==> config.mk <==
export PLATFORM = ihp-sg13g2
export DESIGN_NAME = fetch_buffer
export DESIGN_NICKNAME = d
export VERILOG_FILES = /design/src/rtl/uarch_pkg.sv /design/src/rtl/fetch_buffer.sv
export SDC_FILE = /design/constraint.sdc
export NUM_CORES = 1
export LEC_CHECK = 0
export BUFFER_PORTS_ARGS = -buffer_cell sg13g2_buf_2
export CORE_MARGIN = 17
export CORE_UTILIZATION = 51
export CTS_CLUSTER_DIAMETER = 80
export DETAILED_ROUTE_END_ITERATION = 16
export GPL_ROUTABILITY_DRIVEN = 0
export PLACE_DENSITY = 0.69
export REMOVE_ABC_BUFFERS = 1
export SLEW_MARGIN = 40
export SYNTH_ARGS = -nofsm -noshare
export SYNTH_HDL_FRONTEND = slang
export SYNTH_SLANG_ARGS = --single-unit
==> constraint.sdc <==
create_clock -name clk -period 2.5 [get_ports clk]
set_input_delay 0.25 -clock clk [delete_from_list [all_inputs] [get_ports clk]]
set_output_delay 0.25 -clock clk [all_outputs]
set_load 0.005 [all_outputs]
==> src/rtl/uarch_pkg.sv <==
// Shared micro-architecture constants and types for the front end.
package uarch_pkg;

    localparam int CPU_ADDR_BITS = 32;
    localparam int CPU_INST_BITS = 32;

    // Fetch buffer sizing: single-instruction entries, power of 2, at least 4.
    localparam int FB_DEPTH = 8;

    // Opcode 0 is illegal, so decode treats an all-zero word as an empty slot.
    localparam logic [CPU_INST_BITS-1:0] INST_BUBBLE = 32'h0;

    typedef struct packed {
        logic [CPU_ADDR_BITS-1:0] pc;
        logic [CPU_INST_BITS-1:0] inst;
    } fb_entry_t;

endpackage

==> src/rtl/fetch_buffer.sv <==
// Dual-wide instruction queue between fetch and decode. Fetch packets of up
// to two instructions are split into single entries of a circular buffer and
// presented to decode as in-order pairs.
module fetch_buffer
    import uarch_pkg::*;
#(
    parameter int DEPTH = FB_DEPTH
) (
    input  logic                      clk,
    input  logic                      rst,
    input  logic                      flush,
    output logic                      fetch_rdy,
    input  logic                      fetch_val,
    input  logic [CPU_ADDR_BITS-1:0]  fetch_pc,
    input  logic [CPU_INST_BITS-1:0]  fetch_inst0,
    input  logic [CPU_INST_BITS-1:0]  fetch_inst1,
    input  logic [1:0]                fetch_mask,
    input  logic                      decode_rdy,
    output logic [CPU_ADDR_BITS-1:0]  inst0_pc,
    output logic [CPU_ADDR_BITS-1:0]  inst1_pc,
    output logic [CPU_INST_BITS-1:0]  inst0,
    output logic [CPU_INST_BITS-1:0]  inst1,
    output logic                      inst_val,
    output logic [$clog2(DEPTH):0]    fb_count
);

    localparam int PTR_W = $clog2(DEPTH);
    localparam int CNT_W = PTR_W + 1;

    fb_entry_t          entries [DEPTH];
    logic [PTR_W-1:0]   head, tail;
    logic [PTR_W-1:0]   head_p1, tail_p1;
    logic [CNT_W-1:0]   count, count_next;

    logic               enq_fire, deq_fire;
    logic [1:0]         n_enq, n_deq;
    logic               wr0_en, wr1_en;
    fb_entry_t          wr0_data, wr1_data;

    // Pointers are PTR_W bits wide, so increments wrap modulo DEPTH for free.
    assign head_p1 = head + PTR_W'(1);
    assign tail_p1 = tail + PTR_W'(1);

    // Readiness looks only at registered occupancy, never at this cycle's
    // dequeue, so fetch never sees a combinational path from decode_rdy.
    assign fetch_rdy = (count <= CNT_W'(DEPTH - 2));
    assign inst_val  = (count != '0);
    assign enq_fire  = fetch_val && fetch_rdy && !flush;
    assign deq_fire  = inst_val && decode_rdy && !flush;
    assign fb_count  = count;

    // Steer the packet's valid slots onto the two write ports, oldest first.
    always_comb begin
        // NOTE: every output of this block gets a default first, so no path
        // leaves a value held and no latch is inferred.
        wr0_en   = 1'b0;
        wr1_en   = 1'b0;
        wr0_data = '0;
        wr1_data = '0;
        n_enq    = 2'd0;
        if (enq_fire) begin
            case (fetch_mask)
                2'b11: begin
                    wr0_en   = 1'b1;
                    wr0_data = '{pc: fetch_pc, inst: fetch_inst0};
                    wr1_en   = 1'b1;
                    wr1_data = '{pc: fetch_pc + CPU_ADDR_BITS'(4), inst: fetch_inst1};
                    n_enq    = 2'd2;
                end
                2'b01: begin
                    wr0_en   = 1'b1;
                    wr0_data = '{pc: fetch_pc, inst: fetch_inst0};
                    n_enq    = 2'd1;
                end
                2'b10: begin
                    // Branch target landed on the odd word of the packet.
                    wr0_en   = 1'b1;
                    wr0_data = '{pc: fetch_pc + CPU_ADDR_BITS'(4), inst: fetch_inst1};
                    n_enq    = 2'd1;
                end
                default: ;
            endcase
        end
    end

    // Decode takes the whole presented pair: two entries, or one if only one exists.
    always_comb begin
        n_deq = 2'd0;
        if (deq_fire) begin
            n_deq = (count >= CNT_W'(2)) ? 2'd2 : 2'd1;
        end
        count_next = count + CNT_W'(n_enq) - CNT_W'(n_deq);
    end

    // Present the two oldest entries; a missing second slot becomes a bubble.
    always_comb begin
        inst0    = '0;
        inst0_pc = '0;
        inst1    = '0;
        inst1_pc = '0;
        if (count != '0) begin
            inst0    = entries[head].inst;
            inst0_pc = entries[head].pc;
            if (count >= CNT_W'(2)) begin
                inst1    = entries[head_p1].inst;
                inst1_pc = entries[head_p1].pc;
            end else begin
                inst1    = INST_BUBBLE;
                inst1_pc = entries[head].pc + CPU_ADDR_BITS'(4);
            end
        end
    end

    // Pointer and occupancy registers; flush behaves like reset for these.
    always_ff @(posedge clk) begin
        // NOTE: sequential state uses non-blocking assignments so every
        // register samples pre-edge values regardless of statement order.
        if (rst || flush) begin
            head  <= '0;
            tail  <= '0;
            count <= '0;
        end else begin
            head  <= head + PTR_W'(n_deq);
            tail  <= tail + PTR_W'(n_enq);
            count <= count_next;
        end
    end

    // Entry storage writes.
    always_ff @(posedge clk) begin
        // NOTE: the storage array has no reset; stale entries are never
        // presented because count gates every read.
        if (wr0_en) entries[tail]    <= wr0_data;
        if (wr1_en) entries[tail_p1] <= wr1_data;
    end

    // Occupancy can never exceed capacity while fetch honours fetch_rdy.
    count_in_range: assert property (@(posedge clk) disable iff (rst)
                                     count <= CNT_W'(DEPTH));

endmodule

==> ihp-sg13g2_excerpts/config.mk <==
# Excerpt of ihp-sg13g2/config.mk
# A value set with ?= is a default, which the design's own settings replace.
export DONT_USE_CELLS += \
sg13g2_lgcp_1 \
sg13g2_sighold \
sg13g2_slgcp_1 \
sg13g2_dfrbp_2
export MIN_ROUTING_LAYER    ?= Metal2
export MAX_ROUTING_LAYER    ?= Metal5
==> ihp-sg13g2_excerpts/tech.lef <==
# Excerpt of ihp-sg13g2/lef/sg13g2_tech.lef
LAYER Metal2
  TYPE ROUTING ;
  DIRECTION VERTICAL ;
  PITCH 0.48 ;
  WIDTH 0.20 ;
END Metal2
LAYER Metal3
  TYPE ROUTING ;
  DIRECTION HORIZONTAL ;
  PITCH 0.42 ;
  WIDTH 0.20 ;
END Metal3
LAYER Metal4
  TYPE ROUTING ;
  DIRECTION VERTICAL ;
  PITCH 0.48 ;
  WIDTH 0.20 ;
END Metal4
LAYER Metal5
  TYPE ROUTING ;
  DIRECTION HORIZONTAL ;
  PITCH 0.42 ;
  WIDTH 0.20 ;
END Metal5
# Excerpt of ihp-sg13g2/lef/sg13g2_stdcell.lef
SITE CoreSite
  CLASS CORE ;
  SIZE 0.48 BY 3.78 ;
END CoreSite
==> ihp-sg13g2_excerpts/setRC.tcl <==
# Excerpt of ihp-sg13g2/setRC.tcl
# Resistance in kohm and capacitance in pF, per um of wire. Final timing uses extracted values instead.
set_layer_rc -layer Metal2 -resistance 2.53519E-03 -capacitance 1.69121E-04
set_layer_rc -layer Metal3 -resistance 1.54329E-03 -capacitance 1.82832E-04
set_layer_rc -layer Metal4 -resistance 6.31424E-04 -capacitance 1.66454E-04
set_layer_rc -layer Metal5 -resistance 6.84051E-04 -capacitance 8.57431E-05
set_wire_rc -signal -resistance 2.07259E-03 -capacitance 1.73072E-04
set_wire_rc -clock -resistance 2.48603E-03 -capacitance 1.44812E-04
==> ihp-sg13g2_excerpts/cells.lib <==
/* Excerpt of the cell library that the flow read, with its values unchanged. Cells: for some kinds
   of gate, the type with the most instances after synthesis of run 1. Some cells of the worst setup
   path after layout of run 1 are included. Some of that path's arcs have their delay table, in
   full. The other tables are samples, cut to their first index points. Everything else is left out.
   */
/* ihp-sg13g2/lib/sg13g2_stdcell_typ_1p20V_25C.lib */
library (sg13g2_stdcell_typ_1p20V_25C) {
  delay_model : table_lookup;
  capacitive_load_unit (1,pf);
  leakage_power_unit : "1pW";
  time_unit : "1ns";
  voltage_unit : "1V";
  input_threshold_pct_fall : 50;
  input_threshold_pct_rise : 50;
  nom_temperature : 25;
  nom_voltage : 1.2;
  output_threshold_pct_fall : 50;
  output_threshold_pct_rise : 50;
  slew_lower_threshold_pct_fall : 20;
  slew_lower_threshold_pct_rise : 20;
  slew_upper_threshold_pct_fall : 80;
  slew_upper_threshold_pct_rise : 80;
  operating_conditions (sg13g2_stdcell_typ_1p20V_25C) {
    process : 1;
    temperature : 25;
    voltage : 1.2;
  }
  lu_table_template (TIMING_DELAY_7x7ds1) {
    variable_1 : input_net_transition;
    variable_2 : total_output_net_capacitance;
  }
  power_lut_template (passive_POWER_7x1ds1) {
    variable_1 : input_transition_time;
  }
  cell (sg13g2_buf_1) {
    area : 7.2576;
    cell_leakage_power : 110.317;
    pin (X) {
      direction : "output";
      function : "A";
      max_capacitance : 0.3;
      timing () {
        related_pin : "A";
        timing_sense : positive_unate;
        timing_type : combinational;
        cell_fall (TIMING_DELAY_7x7ds1) {
          index_1 ("0.0186, 0.0966, 0.174, 0.3294, 0.6408, 1.263, 2.5074");
          index_2 ("0.001, 0.0234, 0.039, 0.0648, 0.108, 0.18, 0.3");
          values ( \
            "0.0526983, 0.107891, 0.142774, 0.200168, 0.296146, 0.455843, 0.722237", \
            "0.0854813, 0.142136, 0.177085, 0.234525, 0.330515, 0.491617, 0.756459", \
            "0.105421, 0.163464, 0.198522, 0.256115, 0.352066, 0.511884, 0.778005", \
            "0.132725, 0.194589, 0.229552, 0.287209, 0.383192, 0.54323, 0.809102", \
            "0.16867, 0.237272, 0.27227, 0.32979, 0.425438, 0.585066, 0.851331", \
            "0.212305, 0.292907, 0.329177, 0.387075, 0.482603, 0.641712, 0.908017", \
            "0.262584, 0.362418, 0.402889, 0.463657, 0.559591, 0.719389, 0.985341" \
          );
        }
      }
    }
    pin (A) {
      direction : "input";
      capacitance : 0.00226339;
    }
  }
  cell (sg13g2_dfrbpq_1) {
    area : 48.9888;
    cell_leakage_power : 510.516;
    pin (Q) {
      direction : "output";
      function : "IQ";
      max_capacitance : 0.3;
    }
    pin (CLK) {
      direction : "input";
      capacitance : 0.00276968;
      internal_power () {
        rise_power (passive_POWER_7x1ds1) {
          index_1 ("0.0186, 0.0966");
          values ( \
            "0.0110468, 0.0106605" \
          );
        }
      }
    }
    pin (D) {
      direction : "input";
      capacitance : 0.00141962;
    }
    pin (RESET_B) {
      direction : "input";
      capacitance : 0.00508666;
    }
    ff (IQ,IQN) {
      clear : "RESET_B'";
      clocked_on : "CLK";
      next_state : "D";
    }
  }
  cell (sg13g2_nand2_1) {
    area : 7.2576;
    cell_leakage_power : 81.2456;
    pin (Y) {
      direction : "output";
      function : "!(A*B)";
      max_capacitance : 0.3;
    }
    pin (A) {
      direction : "input";
      capacitance : 0.00288593;
    }
    pin (B) {
      direction : "input";
      capacitance : 0.00297812;
    }
  }
  cell (sg13g2_nor2_1) {
    area : 7.2576;
    cell_leakage_power : 82.9235;
    pin (Y) {
      direction : "output";
      function : "!(A+B)";
      max_capacitance : 0.3;
    }
    pin (A) {
      direction : "input";
      capacitance : 0.00304068;
    }
    pin (B) {
      direction : "input";
      capacitance : 0.00291906;
    }
  }
  cell (sg13g2_nor4_2) {
    area : 21.7728;
    pin (Y) {
      direction : "output";
      function : "!(A+B+C+D)";
      max_capacitance : 0.6;
      timing () {
        related_pin : "C";
        timing_sense : negative_unate;
        timing_type : combinational;
        cell_rise (TIMING_DELAY_7x7ds1) {
          index_1 ("0.0186, 0.0966, 0.174, 0.3294, 0.6408, 1.263, 2.5074");
          index_2 ("0.001, 0.0468, 0.078, 0.1296, 0.216, 0.36, 0.6");
          values ( \
            "0.0914896, 0.366506, 0.550948, 0.855455, 1.36546, 2.2153, 3.6316", \
            "0.115165, 0.392629, 0.577629, 0.883228, 1.39341, 2.24354, 3.6603", \
            "0.13108, 0.416917, 0.602156, 0.908036, 1.41844, 2.26848, 3.6865", \
            "0.153907, 0.466131, 0.653109, 0.959166, 1.47017, 2.32141, 3.73868", \
            "0.184139, 0.555214, 0.753106, 1.06475, 1.57717, 2.42881, 3.84633", \
            "0.230443, 0.693614, 0.92144, 1.25852, 1.78741, 2.64101, 4.05772", \
            "0.308915, 0.898428, 1.17894, 1.57503, 2.16212, 3.05847, 4.48963" \
          );
        }
      }
    }
    pin (A) {
      direction : "input";
      capacitance : 0.00575888;
    }
    pin (B) {
      direction : "input";
      capacitance : 0.00571716;
    }
    pin (C) {
      direction : "input";
      capacitance : 0.00567206;
    }
    pin (D) {
      direction : "input";
      capacitance : 0.00553397;
    }
  }
  cell (sg13g2_o21ai_1) {
    area : 9.072;
    cell_leakage_power : 126.64;
    pin (Y) {
      direction : "output";
      function : "!((A1+A2)*B1)";
      max_capacitance : 0.3;
      timing () {
        related_pin : "A2";
        timing_sense : negative_unate;
        timing_type : combinational;
        cell_rise (TIMING_DELAY_7x7ds1) {
          index_1 ("0.0186, 0.0966, 0.174, 0.3294, 0.6408, 1.263, 2.5074");
          index_2 ("0.001, 0.0234, 0.039, 0.0648, 0.108, 0.18, 0.3");
          values ( \
            "0.0584838, 0.216364, 0.323736, 0.501108, 0.797254, 1.29094, 2.11355", \
            "0.0878974, 0.251992, 0.359716, 0.537206, 0.834034, 1.32767, 2.1505", \
            "0.108542, 0.286795, 0.394957, 0.572486, 0.869307, 1.3633, 2.186", \
            "0.138326, 0.351492, 0.466028, 0.646014, 0.942668, 1.43697, 2.25916", \
            "0.182284, 0.454787, 0.590403, 0.787454, 1.09313, 1.58775, 2.4096", \
            "0.246029, 0.602823, 0.773941, 1.01491, 1.36082, 1.8818, 2.7062", \
            "0.341258, 0.812032, 1.03885, 1.34698, 1.78162, 2.39048, 3.28783" \
          );
        }
      }
    }
    pin (A1) {
      direction : "input";
      capacitance : 0.00337155;
    }
    pin (A2) {
      direction : "input";
      capacitance : 0.0033406;
    }
    pin (B1) {
      direction : "input";
      capacitance : 0.00320963;
    }
  }
}
Word-level counts from Yosys, hierarchy flattened
Memories as Yosys holds them, arrays and structs flattened. A register that Yosys moved wholly into a read port is not among the register bits.
Index checks and enable logic that the tools add are counted.
- flip-flop bits (word level): 10
- RAM bits: 512
- input bits: 103
- output and inout port bits: 134
- word-level logic and storage cells: 50
- memories: 1
- add/subtract/negate cells: 8
- $lt $le $gt $ge: 2
- eq/ne operators: 3
- mux-type cells: 23
- reductions and logical operators: 10
- memories (memory ; depth ; width ; rd ports ; clocked after Yosys merged registers in ; write ports ; RTL line ; RTL):
    entries ; 8 ; 64 ; 2 ; 1 ; 2 ; fetch_buffer.sv:30 ; fb_entry_t entries [DEPTH];
- operator list (cell ; number):
    $mux W32 ; 6
    $mux W64 ; 3
    $pmux W64 S2 ; 1
    $add A32 B3 Y32 const B ; 2
    $mux W1 ; 8
    $add A3 B1 Y3 const B ; 2
    $add A3 B2 Y3 ; 2
    $mux W2 ; 3
    $add A4 B2 Y4 ; 1
    $eq A2 B2 Y1 const B ; 2
    $ge A4 B2 Y1 const B ; 1
    $le A4 B3 Y1 const B ; 1
    $logic_and A1 B1 Y1 ; 4
    $pmux W2 S2 ; 1
    $reduce_bool A4 Y1 ; 1
    $reduce_or A2 Y1 ; 2
    $sub A4 B2 Y4 ; 1
    $mux W3 ; 1
    $reduce_or A3 Y1 ; 1
    $eq A2 B1 Y1 const B ; 1
    $logic_not A1 Y1 ; 1
    $logic_or A1 B1 Y1 ; 1

Depth between registers and ports, before layout
Gate-level depths: netlist of run 1.
- word-level depth: 6
- depth in mapped cells: 16
- gate-level depth less buffers: 8

Least setup slack after synthesis of run 1
No wires, ideal clock.
- kind: reg-to-output
- from: register head[0]
- to: output port inst1_pc[30]
- arrival time: 1786 ps
- data required time: 2250 ps
- setup slack: 464 ps
- cell stages (with the launch flop): 16
- buffers on the path: 7
- cell sequence: dfrbpq_1 -> buf_16 -> buf_16 -> mux4_1 -> mux2_1 -> buf_4 -> nand3_1 -> buf_4 -> nor4_2 -> buf_4 -> nand4_1 -> buf_2 -> nor4_2 -> buf_8 -> nor3_2 -> or3_1
- cells in the longest elaborated chain, start to end: 4
- RTL lines (element ; RTL line ; RTL):
    start: declaration ; fetch_buffer.sv:31 ; logic [PTR_W-1:0] head, tail;
    start signal: assignment ; fetch_buffer.sv:123 ; head <= head + PTR_W'(n_deq);
    $add A3 B1 Y3 ; fetch_buffer.sv:41 ; assign head_p1 = head + PTR_W'(1);
    $mem_v2 Z8 W64 ; - ;
    $mux W32 ; fetch_buffer.sv:104 ; if (count >= CNT_W'(2)) begin
    $mux W32 ; fetch_buffer.sv:101 ; if (count != '0) begin
    end: declaration ; fetch_buffer.sv:20 ; output logic [CPU_ADDR_BITS-1:0] inst1_pc,
Every way passes these cells.

Worst setup path in the final report of run 1
- from: register head[2]
- to: output port inst1_pc[21]
Same word-level chain as after synthesis.

The excerpt's cells in the synthesized netlist of run 1
- cells by type (cell ; number ; total area (um^2)):
    dfrbpq_1 ; 522 ; 25572.2
    nor2_1 ; 375 ; 2721.6
    o21ai_1 ; 362 ; 3284.1
    nand2_1 ; 311 ; 2257.1
    buf_1 ; 296 ; 2148.2
    nor4_2 ; 6 ; 130.6
    types not in the excerpt (33) ; 1792 ; 26116.1
    total ; 3664 ; 62229.9

Worst setup path after layout of run 1, arc by arc
Extracted parasitics: loads include the wires, and delays are computed at the effective capacitance, not at the whole load.
- kind: reg-to-output
- launch clock arrival: 0.3371 ns
- arcs (cell ; timing arc ; transitions ; input wire delay (ns) ; slew at the input (ns) ; load capacitance (pF) ; arc delay (ns)):
    dfrbpq_2 ; CLK->Q ; rise->fall ; 0.0000 ; 0.0255 ; 0.0260 ; 0.2038
    buf_2 ; A->X ; fall->fall ; 0.0002 ; 0.0523 ; 0.0483 ; 0.1397
    nand2_1 ; B->Y ; fall->rise ; 0.0001 ; 0.0828 ; 0.0598 ; 0.2273
    nor2_1 ; A->Y ; rise->fall ; 0.0007 ; 0.2505 ; 0.0043 ; 0.0924
    or4_1 ; C->X ; fall->fall ; 0.0000 ; 0.0627 ; 0.0096 ; 0.2141
    nor4_2 ; C->Y ; fall->rise ; 0.0001 ; 0.0614 ; 0.0070 ; 0.1408
    buf_2 ; A->X ; rise->rise ; 0.0001 ; 0.1319 ; 0.0252 ; 0.1422
    nand3_1 ; A->Y ; rise->fall ; 0.0003 ; 0.0635 ; 0.0183 ; 0.1689
    buf_8 ; A->X ; fall->fall ; 0.0002 ; 0.1719 ; 0.0627 ; 0.1456
    buf_1 ; A->X ; fall->fall ; 0.0034 ; 0.0434 ; 0.0070 ; 0.0779
    nor3_2 ; C->Y ; fall->rise ; 0.0001 ; 0.0314 ; 0.0073 ; 0.0788
    xnor2_1 ; B->Y ; rise->fall ; 0.0001 ; 0.0924 ; 0.0052 ; 0.0858
    o21ai_1 ; A2->Y ; fall->rise ; 0.0000 ; 0.0558 ; 0.0194 ; 0.2042
    buf_2 ; A->X ; rise->rise ; 0.0005 ; 0.2202 ; 0.0082 ; 0.1398
- arrival time: 2.4043 ns
- data required time: 2.2500 ns
- setup slack: -0.1543 ns

==> results.txt, run 1 <==
----------------------------------------------------
[Timing]
  Unrepaired setup endpoints after global routing ... yes
  Post-route setup slack ... -154.3 ps
  Setup TNS ... -1769 ps
  Relative max-transition margin ... 71.81%
  Shortest clock period the worst path allows after layout ... 2654 ps
  Post-Route Skew ... roughly 13 ps
  Period utilization ... 106.2%
  Fmax ... between 300 and 400 MHz
  Final hold slack ... about 120 ps
  Final count of pins violating max slew ... 0
  Setup-failing EPs final ... 17
  Max-fanout violation count ... 1
  Slew @ Worst Pin ... roughly 710 ps
  Count of final hold-check violations ... 0

[Global route]
  Global-route Metal3 utilization ... between 20% and 30%
  Via count of the first global-routing pass ... 32263
  Initial antenna violation count ... 1
  Wire length of the first global-routing pass ... 268700 um
  Metal4 Use GR ... 1.392%
  Total grt overflow ... 0
  Metal2 GRT Util ... 37.91%
  Pin count of the biggest net entering global routing ... 17
  Most used routing layer ... Metal2
  GR Util All Layers ... 16.10%

[Power and ir drop]
  Leakage power total ... between 3000 and 4000 nW
  Peak supply drop ... between 7 and 8 mV
  Power per Cell Area ... about 310 nW/um^2
  Final Total Pwr ... roughly 23 mW

[Run status]
  Outcome ... finished with violations
  Violated checks ... max-fanout violations, negative setup slack

[Critical path]
  Most frequent CP cell ... sg13g2_buf_2
  Count of buffering cells on the critical path with inverters included ... 5
  Largest delay share family, worst path ... simple AND/OR/NAND/NOR gates
  CP Class ... flop to output pin
  Maximum net fanout on the critical path ... 7
  Slowest stage delay, CP ... roughly 230 ps
  Setup crit end kind ... output pin
  Register-to-register setup slack ... roughly 90 ps
  Crit-path slowest cell ... sg13g2_nand2_1
  Crit path cell chain ... buf_2 -> nand2_1 -> nor2_1 -> or4_1 -> nor4_2 -> buf_2 -> nand3_1 -> buf_8 -> buf_1 -> nor3_2 -> xnor2_1 -> o21ai_1 -> buf_2
  Type of element launching the critical path ... flop
  Arrival @ worst endpoint ... 2400 ps
  Endpoint of the lowest-slack register-to-register path ... entries[5][25]
  Path depth of the worst reg2reg path ... 11
  Crit Reg-Reg Startpoint ... fb_count[2]
  Req. time, crit path ... between 2000 and 2500 ps

[Layout]
  Final #Nets ... ~4700
  Commonest cells after routing, fill and taps aside ... sg13g2_tiehi, sg13g2_dfrbpq_1, sg13g2_buf_1
  Register area ... 25580 um^2
  Number of antenna diodes ... 0
  Final-layout fill cell count ... between 6000 and 7000
  Layout cell share with drive strength beyond 1 ... 11.88%
  Most common library cell in the layout ignoring fill and taps ... sg13g2_tiehi
  Layout overhead on the synthesized area ... 17.60%
  Share of the core filled with cells ... between 60% and 70%
  Area of the multi-input gates ... 30850 um^2

[Placed design]
  IO buf count ... 236
  Final HPWL from detailed placement ... roughly 140000 um

[Yosys]
  Sequential element share of the synthesized area ... about two fifths
  Total standard cell area after synthesis ... roughly 62000 um^2
  Synthesized netlist cell count ... 3664
  Yosys reg bits ... approximately 520
  Proportion of netlist area held by the largest area contributor ... 41.09%
  Number of different library cells in the post-synthesis netlist ... 39
  Synthesis warning total ... 1
  Post-synthesis average cell area ... about 17 um^2
  Main area contributors after synthesis ... sg13g2_dfrbpq_1, sg13g2_mux4_1, sg13g2_a221oi_1
  Leading area contributor after synthesis ... sg13g2_dfrbpq_1
  Most used flip-flop cell after synthesis ... sg13g2_dfrbpq_1

[Clock network]
  Post-CTS clock slew at the launch and capture registers of the worst setup and hold paths ... 30 ps
  CTS Buf Count ... 84
  CTS sink cnt ... around 520
  Master cell of the clock root buffer ... sg13g2_buf_16
  Clock tree from TritonCTS ... done
  Maximum number of buffers from clock root to sink ... 3
  H-Tree Depth ... 4
  Latest clock arrival within the worst-skew pair ... between 300 and 400 ps

[Floorplanning]
  Count of boundary I/O pins ... ~240
  Count of standard-cell rows ... between 90 and 100
  Area of the die ... between 100000 and 150000 um^2
  Floorplan Core Area ... around 120000 um^2
  Starting density of the core ... 51.85%
  Well tap count ... 0
  Die Y-Extent ... 383.3 um
  Horizontal die dimension ... between 300 and 400 um

[Detailed routing]
  Number of search-and-repair iterations in the first detailed-routing pass ... 5
  Drc violations ... 0
  Routed length on Metal4 ... 17160 um
  Detailed-routing wirelength on Metal2 ... between 80000 and 90000 um
  Total wirelength of the detailed-routed design ... between 150000 and 200000 um
  WL per Instance ... a little over 40 um
  Count of vias placed by the detailed router ... around 33000
  Vias/cell ... roughly 7.2
  Drt initial violations ... about 3400
  Detailed-routed wire length on Metal3 ... 84060 um
  Remaining antenna violation count after routing ... 0

[Flow run]
  Max-cap check violation count ... 0

[Min path]
  WHS Path Cells ... 3
  Hold Crit Start ... rst
  Worst min-delay path endpoint ... fb_count[1]
  Class of the tightest hold or removal check ... input port to flop

----------------------------------------------------
==> synthesized netlist by cell type (all sizes together), types with 11 or more instances <==
master    n
a21oi   166
and3     12
inv     195
or3      11
nand4    19
xor2     19
nand2   312
dfrbpq  522
a21o     23
xnor2    39
buf     519
nand3    42
and2     60
nand2b   77
mux2     83
nor4     14
or2      13
a221oi  241
a22oi   250
mux4    232
nor2    377
o21ai   362
nor3     53
==> layer usage <==
metal   up-vias  share of wire, %
Metal1    15258                 -
Metal2    15905                46
Metal3     1993                45
Metal4      110               9.1
Metal5        -              0.58
==> flip-flops by register name, summed over array words and instances (netlist names) <==
| register | count |
|---|---|
| entries | 512 |
| fb_count | 4 |
| head | 3 |
| tail | 3 |
==> timing repair <==
| action | in CTS | in global routing |
|---|---|---|
| resized for setup | 66 | 39 |
| cloned | 0 | 0 |
| setup buffers | 19 | 8 |
| pin swaps | 21 | 20 |
| hold buffers | 0 | 0 |
| endpoints found under the setup margin | 60 | 83 |
==> metrics by stage <==
stage / setup slack [ps] / cells / instance area [um^2]
detailed placement: 18.18 / 4468 / 67970
CTS: -131.1 / 4590 / 72930
global placement: 4.063 / 4468 / 67970
finish: -154.3 / 4597 / 73190
global route: -261.2 / 4597 / 73190
floorplan: -5758 / 3666 / 61150
==> logic make-up (layout without fill, tap and decap cells) <==
group                     count (synthesis)  count (layout)  synth area share, %
other                                     1             522              0.01166
buffers and inverters                   714            1126                9.534
xor gates and xnor gates                 58              58                1.353
and+or+nand+nor                        1012            1012                13.23
AOI/OAI and AO/OA                      1042            1042                18.16
muxes                                   315             315                16.63
DFF                                     522             522                41.09
==> layout make-up <==
class	instances	share of cell area [%]
clock buffers	99	6.076
clock inverters	6	0.04958
inverters	195	1.470
multi-input cells	2427	42.15
flip-flops and latches	522	34.95
tie cells	522	5.176
repair buffers	826	10.13
==> power breakdown <==
group          internal (mW)  switching, mW  total [mW]
Clock                   5.70           2.84        8.54
Combinational          0.894           1.05        1.95
Sequential              12.0          0.357        12.4
Total                   18.6           4.25        22.9
==> worst max path at each step <==
stage / from / endpoint / slack [ps] / cells after the start
after global routing: head[2] / inst1_pc[25] / -260 / 16
after floorplan: head[0] / inst1_pc[31] / -5760 / 8
after CTS: head[0] / inst1_pc[20] / -130 / 13
after detailed placement: head[0] / inst1_pc[26] / 20 / 14
final: head[2] / inst1_pc[21] / -150 / 13
after global placement: fetch_pc[2] / entries[2][62] / 4 / 9
==> worst reg2reg max path: cells and delay by family (launching register included) <==
kind / cells / stage delay, ps
DFF: 1 / 220
and+or+nand+nor: 6 / 1230
buffers and inverters: 4 / 770
AOI/OAI and AO/OA: 1 / 50
(Power assumes the default switching activity.)
==> inputs of run 2 (changes only) <==
--- a/config.mk
+++ b/config.mk
@@ -12,7 +12,9 @@
 export DETAILED_ROUTE_END_ITERATION = 16
 export GPL_ROUTABILITY_DRIVEN = 0
 export PLACE_DENSITY = 0.69
+export RECOVER_POWER = 100
 export REMOVE_ABC_BUFFERS = 1
+export SETUP_SLACK_MARGIN = 0.05
 export SLEW_MARGIN = 40
 export SYNTH_ARGS = -nofsm -noshare
 export SYNTH_HDL_FRONTEND = slang
==> results.txt, run 2 (synthesis gave the netlist of run 1 again) <==
----------------------------------------------------
[Clock network]
  Latest clock arrival within the worst-skew pair ... 350 ps (about the same)
  CTS sink cnt ... 522 (unchanged)
  Maximum number of buffers from clock root to sink ... 3 (unchanged)
  Clock tree from TritonCTS ... done (unchanged)
  Post-CTS clock slew at the launch and capture registers of the worst setup and hold paths ... 30 ps (about the same)
  CTS Buf Count ... 84 (unchanged)
  H-Tree Depth ... 4 (unchanged)
  Master cell of the clock root buffer ... sg13g2_buf_16 (unchanged)

[Timing]
  Count of final hold-check violations ... 0 (unchanged)
  Relative max-transition margin ... 71.41% (was 71.81%)
  Post-route setup slack ... -167.7 ps (was -154.3 ps)
  Max-fanout violation count ... 1 (unchanged)
  Period utilization ... 106.7% (was 106.2%)
  Setup TNS ... -1139 ps (was -1769 ps)
  Setup-failing EPs final ... 19 (was 17)
  Shortest clock period the worst path allows after layout ... 2668 ps (was 2654 ps)
  Final count of pins violating max slew ... 0 (unchanged)
  Slew @ Worst Pin ... 716.9 ps (was 706.9 ps)
  Fmax ... 374.9 MHz (was 376.7 MHz)
  Unrepaired setup endpoints after global routing ... yes (unchanged)
  Post-Route Skew ... 15.74 ps (was 13.14 ps)
  Final hold slack ... 116.8 ps (was 123.2 ps)

[Power and ir drop]
  Peak supply drop ... 7.514 mV (was 7.256 mV)
  Power per Cell Area ... 311.6 nW/um^2 (was 312.3 nW/um^2)
  Final Total Pwr ... 22.85 mW (was 22.86 mW)
  Leakage power total ... 3351 nW (was 3359 nW)

[Placed design]
  Final HPWL from detailed placement ... 143800 um (unchanged)
  Total cell area at the placement stage ... 67970 um^2 (unchanged)
  Worst slack at placement ... 18.18 ps (unchanged)
  Placed Instances ... 4468 (unchanged)
  IO buf count ... 236 (unchanged)

[Layout]
  Most common library cell in the layout ignoring fill and taps ... sg13g2_tiehi (unchanged)
  Register area ... 25580 um^2 (unchanged)
  Final #Nets ... 4687 (was 4681)
  Commonest cells after routing, fill and taps aside ... sg13g2_tiehi, sg13g2_dfrbpq_1, sg13g2_buf_1 (unchanged)
  Non-Filler Instances ... 4603 (was 4597)
  Final-layout fill cell count ... 6208 (was 6201)
  Layout overhead on the synthesized area ... 17.82% (was 17.60%)
  Register bank with the most flops ... entries (unchanged)
  Area of the multi-input gates ... 30840 um^2 (was 30850 um^2)
  Layout cell share with drive strength beyond 1 ... 11.97% (was 11.88%)
  Number of antenna diodes ... 0 (unchanged)
  Max reg flops ... 512 (unchanged)
  Share of the core filled with cells ... 61.09% (was 60.98%)
  Fin area ... 73330 um^2 (was 73190 um^2)

[Min path]
  Class of the tightest hold or removal check ... input port to flop (unchanged)

[Detailed routing]
  Drc violations ... 0 (unchanged)
  Detailed-routing wirelength on Metal2 ... 85580 um (was 85660 um)
  Count of vias placed by the detailed router ... 33225 (was 33266)
  Vias/cell ... 7.218 (was 7.236)
  Number of search-and-repair iterations in the first detailed-routing pass ... 5 (unchanged)
  Detailed-routed wire length on Metal3 ... 83890 um (was 84060 um)
  Routed length on Metal4 ... 17190 um (was 17160 um)
  Total wirelength of the detailed-routed design ... 187600 um (was 188000 um)
  Drt initial violations ... 3372 (was 3442)
  WL per Instance ... 40.77 um (was 40.89 um)
  Remaining antenna violation count after routing ... 0 (unchanged)

[Global route]
  Total grt overflow ... 0 (unchanged)
  Initial antenna violation count ... 1 (unchanged)
  Via count of the first global-routing pass ... 32272 (was 32263)
  Pin count of the biggest net entering global routing ... 17 (unchanged)
  Wire length of the first global-routing pass ... 268500 um (was 268700 um)
  GR Util All Layers ... 16.08% (was 16.10%)

[Run status]
  Violated checks ... max-fanout violations, negative setup slack (unchanged)
  Outcome ... finished with violations (unchanged)

[Floorplanning]
  Die Y-Extent ... 383.3 um (unchanged)
  Count of boundary I/O pins ... 237 (unchanged)
  Well tap count ... 0 (unchanged)
  Starting density of the core ... 51.85% (unchanged)
  Count of standard-cell rows ... 91 (unchanged)
  Floorplan Core Area ... 120000 um^2 (unchanged)
  Area of the die ... 147000 um^2 (unchanged)
  Horizontal die dimension ... 383.3 um (unchanged)

[Critical path]
  Setup crit end kind ... output pin (unchanged)
  Type of element launching the critical path ... flop (unchanged)
  CP Class ... flop to output pin (unchanged)
  Crit path cell chain ... buf_8 -> buf_16 -> buf_16 -> mux2_1 -> nor3_2 -> or4_1 -> nor4_2 -> buf_2 -> nand3_1 -> buf_8 -> buf_1 -> nor4_2 -> xnor2_1 -> o21ai_1 -> buf_2 (was buf_2 -> nand2_1 -> nor2_1 -> or4_1 -> nor4_2 -> buf_2 -> nand3_1 -> buf_8 -> buf_1 -> nor3_2 -> xnor2_1 -> o21ai_1 -> buf_2)
  Arrival @ worst endpoint ... 2420 ps (was 2400 ps)
  Slowest stage delay, CP ... 230 ps (about the same)
  Req. time, crit path ... 2250 ps (about the same)
  Crit-path slowest cell ... sg13g2_or4_1 (was sg13g2_nand2_1)
  Maximum net fanout on the critical path ... 5 (was 7)

[Flow run]
  Max-cap check violation count ... 0 (unchanged)

----------------------------------------------------
## run 2: layout make-up
class / instances / area share, %
Tie cell: 522 / 5.166
Clock buffer: 99 / 6.065
Multi-Input combinational cell: 2427 / 42.05
Inverter: 195 / 1.467
Sequential cell: 522 / 34.88
Timing Repair Buffer: 832 / 10.32
Clock inverter: 6 / 0.04949
## run 2: path summary, 6_finish.rpt
kind	end	from	slack (ps)	depth (start not counted)
setup reg to reg	entries[2][62]	fb_count[2]	220	11
hold reg to reg	entries[1][32]	entries[1][32]	290	2
setup / recovery	inst1_pc[20]	head[2]	-170	15
hold / removal	fb_count[1]	rst	120	3
## run 2: layer usage
metal / global-route usage [%] / part of all wire, %
Metal2: 37.83 / 46
Metal3: 26.24 / 45
Metal4: 1.384 / 9.2
Metal5: 0.07587 / 0.53
## run 2: power breakdown
group,internal [mW],switching [mW]
Clock,5.70,2.84
Combinational,0.894,1.04
Sequential,12.0,0.356
Total,18.6,4.24
## run 2: timing repair
action	in CTS	in global routing
pin swaps	17	15
setup buffers	19	14
endpoints found under the setup margin	75	95
resized for setup	80	44
hold buffers	0	0
## run 2: critical path: cells and delay by family (launching register included)
family | cells | cell delay (ps)
multiplexers | 1 | 150
AND/OR/NAND/NOR | 5 | 670
flip-flops | 1 | 200
XOR/XNOR | 1 | 100
buffers and inverters | 7 | 750
AO/OA/AOI/OAI | 1 | 210
==> inputs of run 3 (changes only) <==
--- a/config.mk
+++ b/config.mk
@@ -19,3 +19,4 @@
 export SYNTH_ARGS = -nofsm -noshare
 export SYNTH_HDL_FRONTEND = slang
 export SYNTH_SLANG_ARGS = --single-unit
+export TNS_END_PERCENT = 5
==> results.txt, run 3 (synthesis gave the netlist of run 1 again) <==
----------------------------------------------------
[Run status]
  Outcome ... finished with violations (unchanged)
  Violated checks ... max-fanout violations, negative setup slack (unchanged)

[Global route]
  Initial antenna violation count ... 1 (unchanged)
  Via count of the first global-routing pass ... 32259 (was 32272)
  Pin count of the biggest net entering global routing ... 17 (unchanged)
  Total grt overflow ... 0 (unchanged)
  Global-route Metal3 utilization ... 26.25% (was 26.24%)
  Wire length of the first global-routing pass ... 268200 um (was 268500 um)
  Metal2 GRT Util ... 37.76% (was 37.83%)
  Most used routing layer ... Metal2 (unchanged)
  Metal4 Use GR ... 1.381% (was 1.384%)
  GR Util All Layers ... 16.06% (was 16.08%)

[Placed design]
  Final HPWL from detailed placement ... 143800 um (unchanged)
  IO buf count ... 236 (unchanged)
  Placed Instances ... 4468 (unchanged)

[Timing]
  Post-route setup slack ... -232.9 ps (was -167.7 ps)
  Final count of pins violating max slew ... 0 (unchanged)
  Unrepaired setup endpoints after global routing ... yes (unchanged)
  Period utilization ... 109.3% (was 106.7%)
  Relative max-transition margin ... 70.33% (was 71.41%)
  Setup-failing EPs final ... 24 (was 19)
  Slew @ Worst Pin ... 744.0 ps (was 716.9 ps)
  Count of final hold-check violations ... 0 (unchanged)
  Max-fanout violation count ... 1 (unchanged)
  Post-Route Skew ... 16.52 ps (was 15.74 ps)
  Shortest clock period the worst path allows after layout ... 2733 ps (was 2668 ps)
  Fmax ... 365.9 MHz (was 374.9 MHz)

[Critical path]
  Count of buffering cells on the critical path with inverters included ... 1 (was 7)
  Crit-path slowest cell ... sg13g2_nor4_1 (was sg13g2_or4_1)
  Req. time, crit path ... 2690 ps (was 2250 ps)
  Slowest stage delay, CP ... 540 ps (was 230 ps)
  Type of element launching the critical path ... input port (was flop)
  Maximum net fanout on the critical path ... 7 (was 5)
  Setup crit end kind ... flop (was output pin)
  CP Class ... input port to flop (was flop to output pin)
  Crit path cell chain ... buf_1 -> and4_1 -> nand4_1 -> or2_1 -> nor4_1 -> nand2_1 -> xnor2_1 -> o21ai_1 -> a21oi_1 (was buf_8 -> buf_16 -> buf_16 -> mux2_1 -> nor3_2 -> or4_1 -> nor4_2 -> buf_2 -> nand3_1 -> buf_8 -> buf_1 -> nor4_2 -> xnor2_1 -> o21ai_1 -> buf_2)
  Arrival @ worst endpoint ... 2920 ps (was 2420 ps)
  Largest delay share family, worst path ... simple AND/OR/NAND/NOR gates (was buffers and inverters)

[Layout]
  Register area ... 25580 um^2 (unchanged)
  Area of the multi-input gates ... 30770 um^2 (was 30840 um^2)
  Non-Filler Instances ... 4597 (was 4603)
  Most common library cell in the layout ignoring fill and taps ... sg13g2_tiehi (unchanged)
  Register bank with the most flops ... entries (unchanged)
  Number of antenna diodes ... 0 (unchanged)
  Layout cell share with drive strength beyond 1 ... 9.724% (was 11.97%)
  Final #Nets ... 4681 (was 4687)
  Commonest cells after routing, fill and taps aside ... sg13g2_tiehi, sg13g2_dfrbpq_1, sg13g2_buf_1 (unchanged)
  Layout overhead on the synthesized area ... 17.00% (was 17.82%)
  Max reg flops ... 512 (unchanged)
  Share of the core filled with cells ... 60.66% (was 61.09%)
  Final-layout fill cell count ... 6263 (was 6208)

[Floorplanning]
  Floorplan Core Area ... 120000 um^2 (unchanged)
  Count of boundary I/O pins ... 237 (unchanged)
  Area of the die ... 147000 um^2 (unchanged)
  Starting density of the core ... 51.85% (unchanged)
  Well tap count ... 0 (unchanged)
  Horizontal die dimension ... 383.3 um (unchanged)
  Die Y-Extent ... 383.3 um (unchanged)
  Count of standard-cell rows ... 91 (unchanged)

[Detailed routing]
  Count of vias placed by the detailed router ... 33032 (was 33225)
  Drt initial violations ... 3408 (was 3372)
  Detailed-routed wire length on Metal3 ... 84340 um (was 83890 um)
  Routed length on Metal4 ... 16360 um (was 17190 um)
  Vias/cell ... 7.186 (was 7.218)
  WL per Instance ... 40.78 um (was 40.77 um)
  Remaining antenna violation count after routing ... 0 (unchanged)
  Drc violations ... 0 (unchanged)
  Number of search-and-repair iterations in the first detailed-routing pass ... 5 (unchanged)
  Total wirelength of the detailed-routed design ... 187500 um (was 187600 um)
  Detailed-routing wirelength on Metal2 ... 86040 um (was 85580 um)

[Power and ir drop]
  Peak supply drop ... 7.032 mV (was 7.514 mV)
  Leakage power total ... 3362 nW (was 3351 nW)
  Power per Cell Area ... 313.7 nW/um^2 (was 311.6 nW/um^2)

[Clock network]
  Maximum number of buffers from clock root to sink ... 3 (unchanged)
  Clock tree from TritonCTS ... done (unchanged)
  Post-CTS clock slew at the launch and capture registers of the worst setup and hold paths ... 30 ps (about the same)
  CTS Buf Count ... 84 (unchanged)
  H-Tree Depth ... 4 (unchanged)
  Master cell of the clock root buffer ... sg13g2_buf_16 (unchanged)
  Latest clock arrival within the worst-skew pair ... 350 ps (about the same)
  CTS sink cnt ... 522 (unchanged)

[Min path]
  Class of the tightest hold or removal check ... input port to flop (unchanged)

[Flow run]
  Max-cap check violation count ... 0 (unchanged)

----------------------------------------------------
==> run 3: cell count changes in the layout (fill, tap and decap cells not counted), sizes merged <==
cell,previous run,this run
buf,931,925
==> run 3: timing repair <==
action	4_1_cts	5_1_grt
gates cloned	0	0
setup buffers	17	7
pin swaps	15	17
resized for setup	67	40
hold buffers	0	0
setup endpoints to repair	75	96
==> run 3: power breakdown <==
part	internal, mW	switching [mW]
combinational	0.885	1.05
sequential	12.0	0.358
clock	5.70	2.84
==> run 3: path summary, 6_finish.rpt <==
kind,start,end,slack [ps],cells after the start
worst max-delay path,fetch_pc[5],entries[2][62],-230,9
worst min-delay path,rst,fb_count[1],120,3
worst max register to register,fb_count[2],entries[5][52],-20,9
worst min register to register,entries[1][32],entries[1][32],290,2
==> run 3: layer usage <==
metal / vias to the layer above / share of wire, %
Metal3: 1839 / 45
Metal1: 15251 / -
Metal2: 15860 / 46
Metal4: 82 / 8.7
Metal5: - / 0.39
==> run 3: layout make-up <==
cell class,instances,share of cell area [%]
multi-input combinational,2427,42.25
sequential,522,35.12
timing repair buffer,826,9.785
clock buffer,99,6.107
tie,522,5.203
inverter,195,1.478
clock inverter,6,0.04983
==> run 3: worst register-to-register path: stages (launching register included) <==
cell	delay (ps)
sg13g2_dfrbpq_1	200
sg13g2_and3_1	180
sg13g2_nor4_1	210
sg13g2_nand2_1	110
sg13g2_buf_1	150
sg13g2_nor4_1	350
sg13g2_buf_1	360
sg13g2_buf_1	380
sg13g2_a21oi_1	270
sg13g2_o21ai_1	160
==> run 3: metrics by stage <==
stage | area, um^2 | power [mW] | worst slack (ps) | hold WS (ps) | TNS, ps
after detailed placement | 67970 | 14.29 | 18.18 | 287.6 | 0
after floorplan | 61150 | 13.62 | -5758 | 270.2 | -1378410
after global routing | 72820 | 23.31 | -257.1 | 27.31 | -10540
after global placement | 67970 | 14.25 | 4.063 | 283.5 | 0
final | 72820 | 22.84 | -232.9 | 118.1 | -1673
after CTS | 72910 | 22.71 | -104.9 | 31.01 | -1160
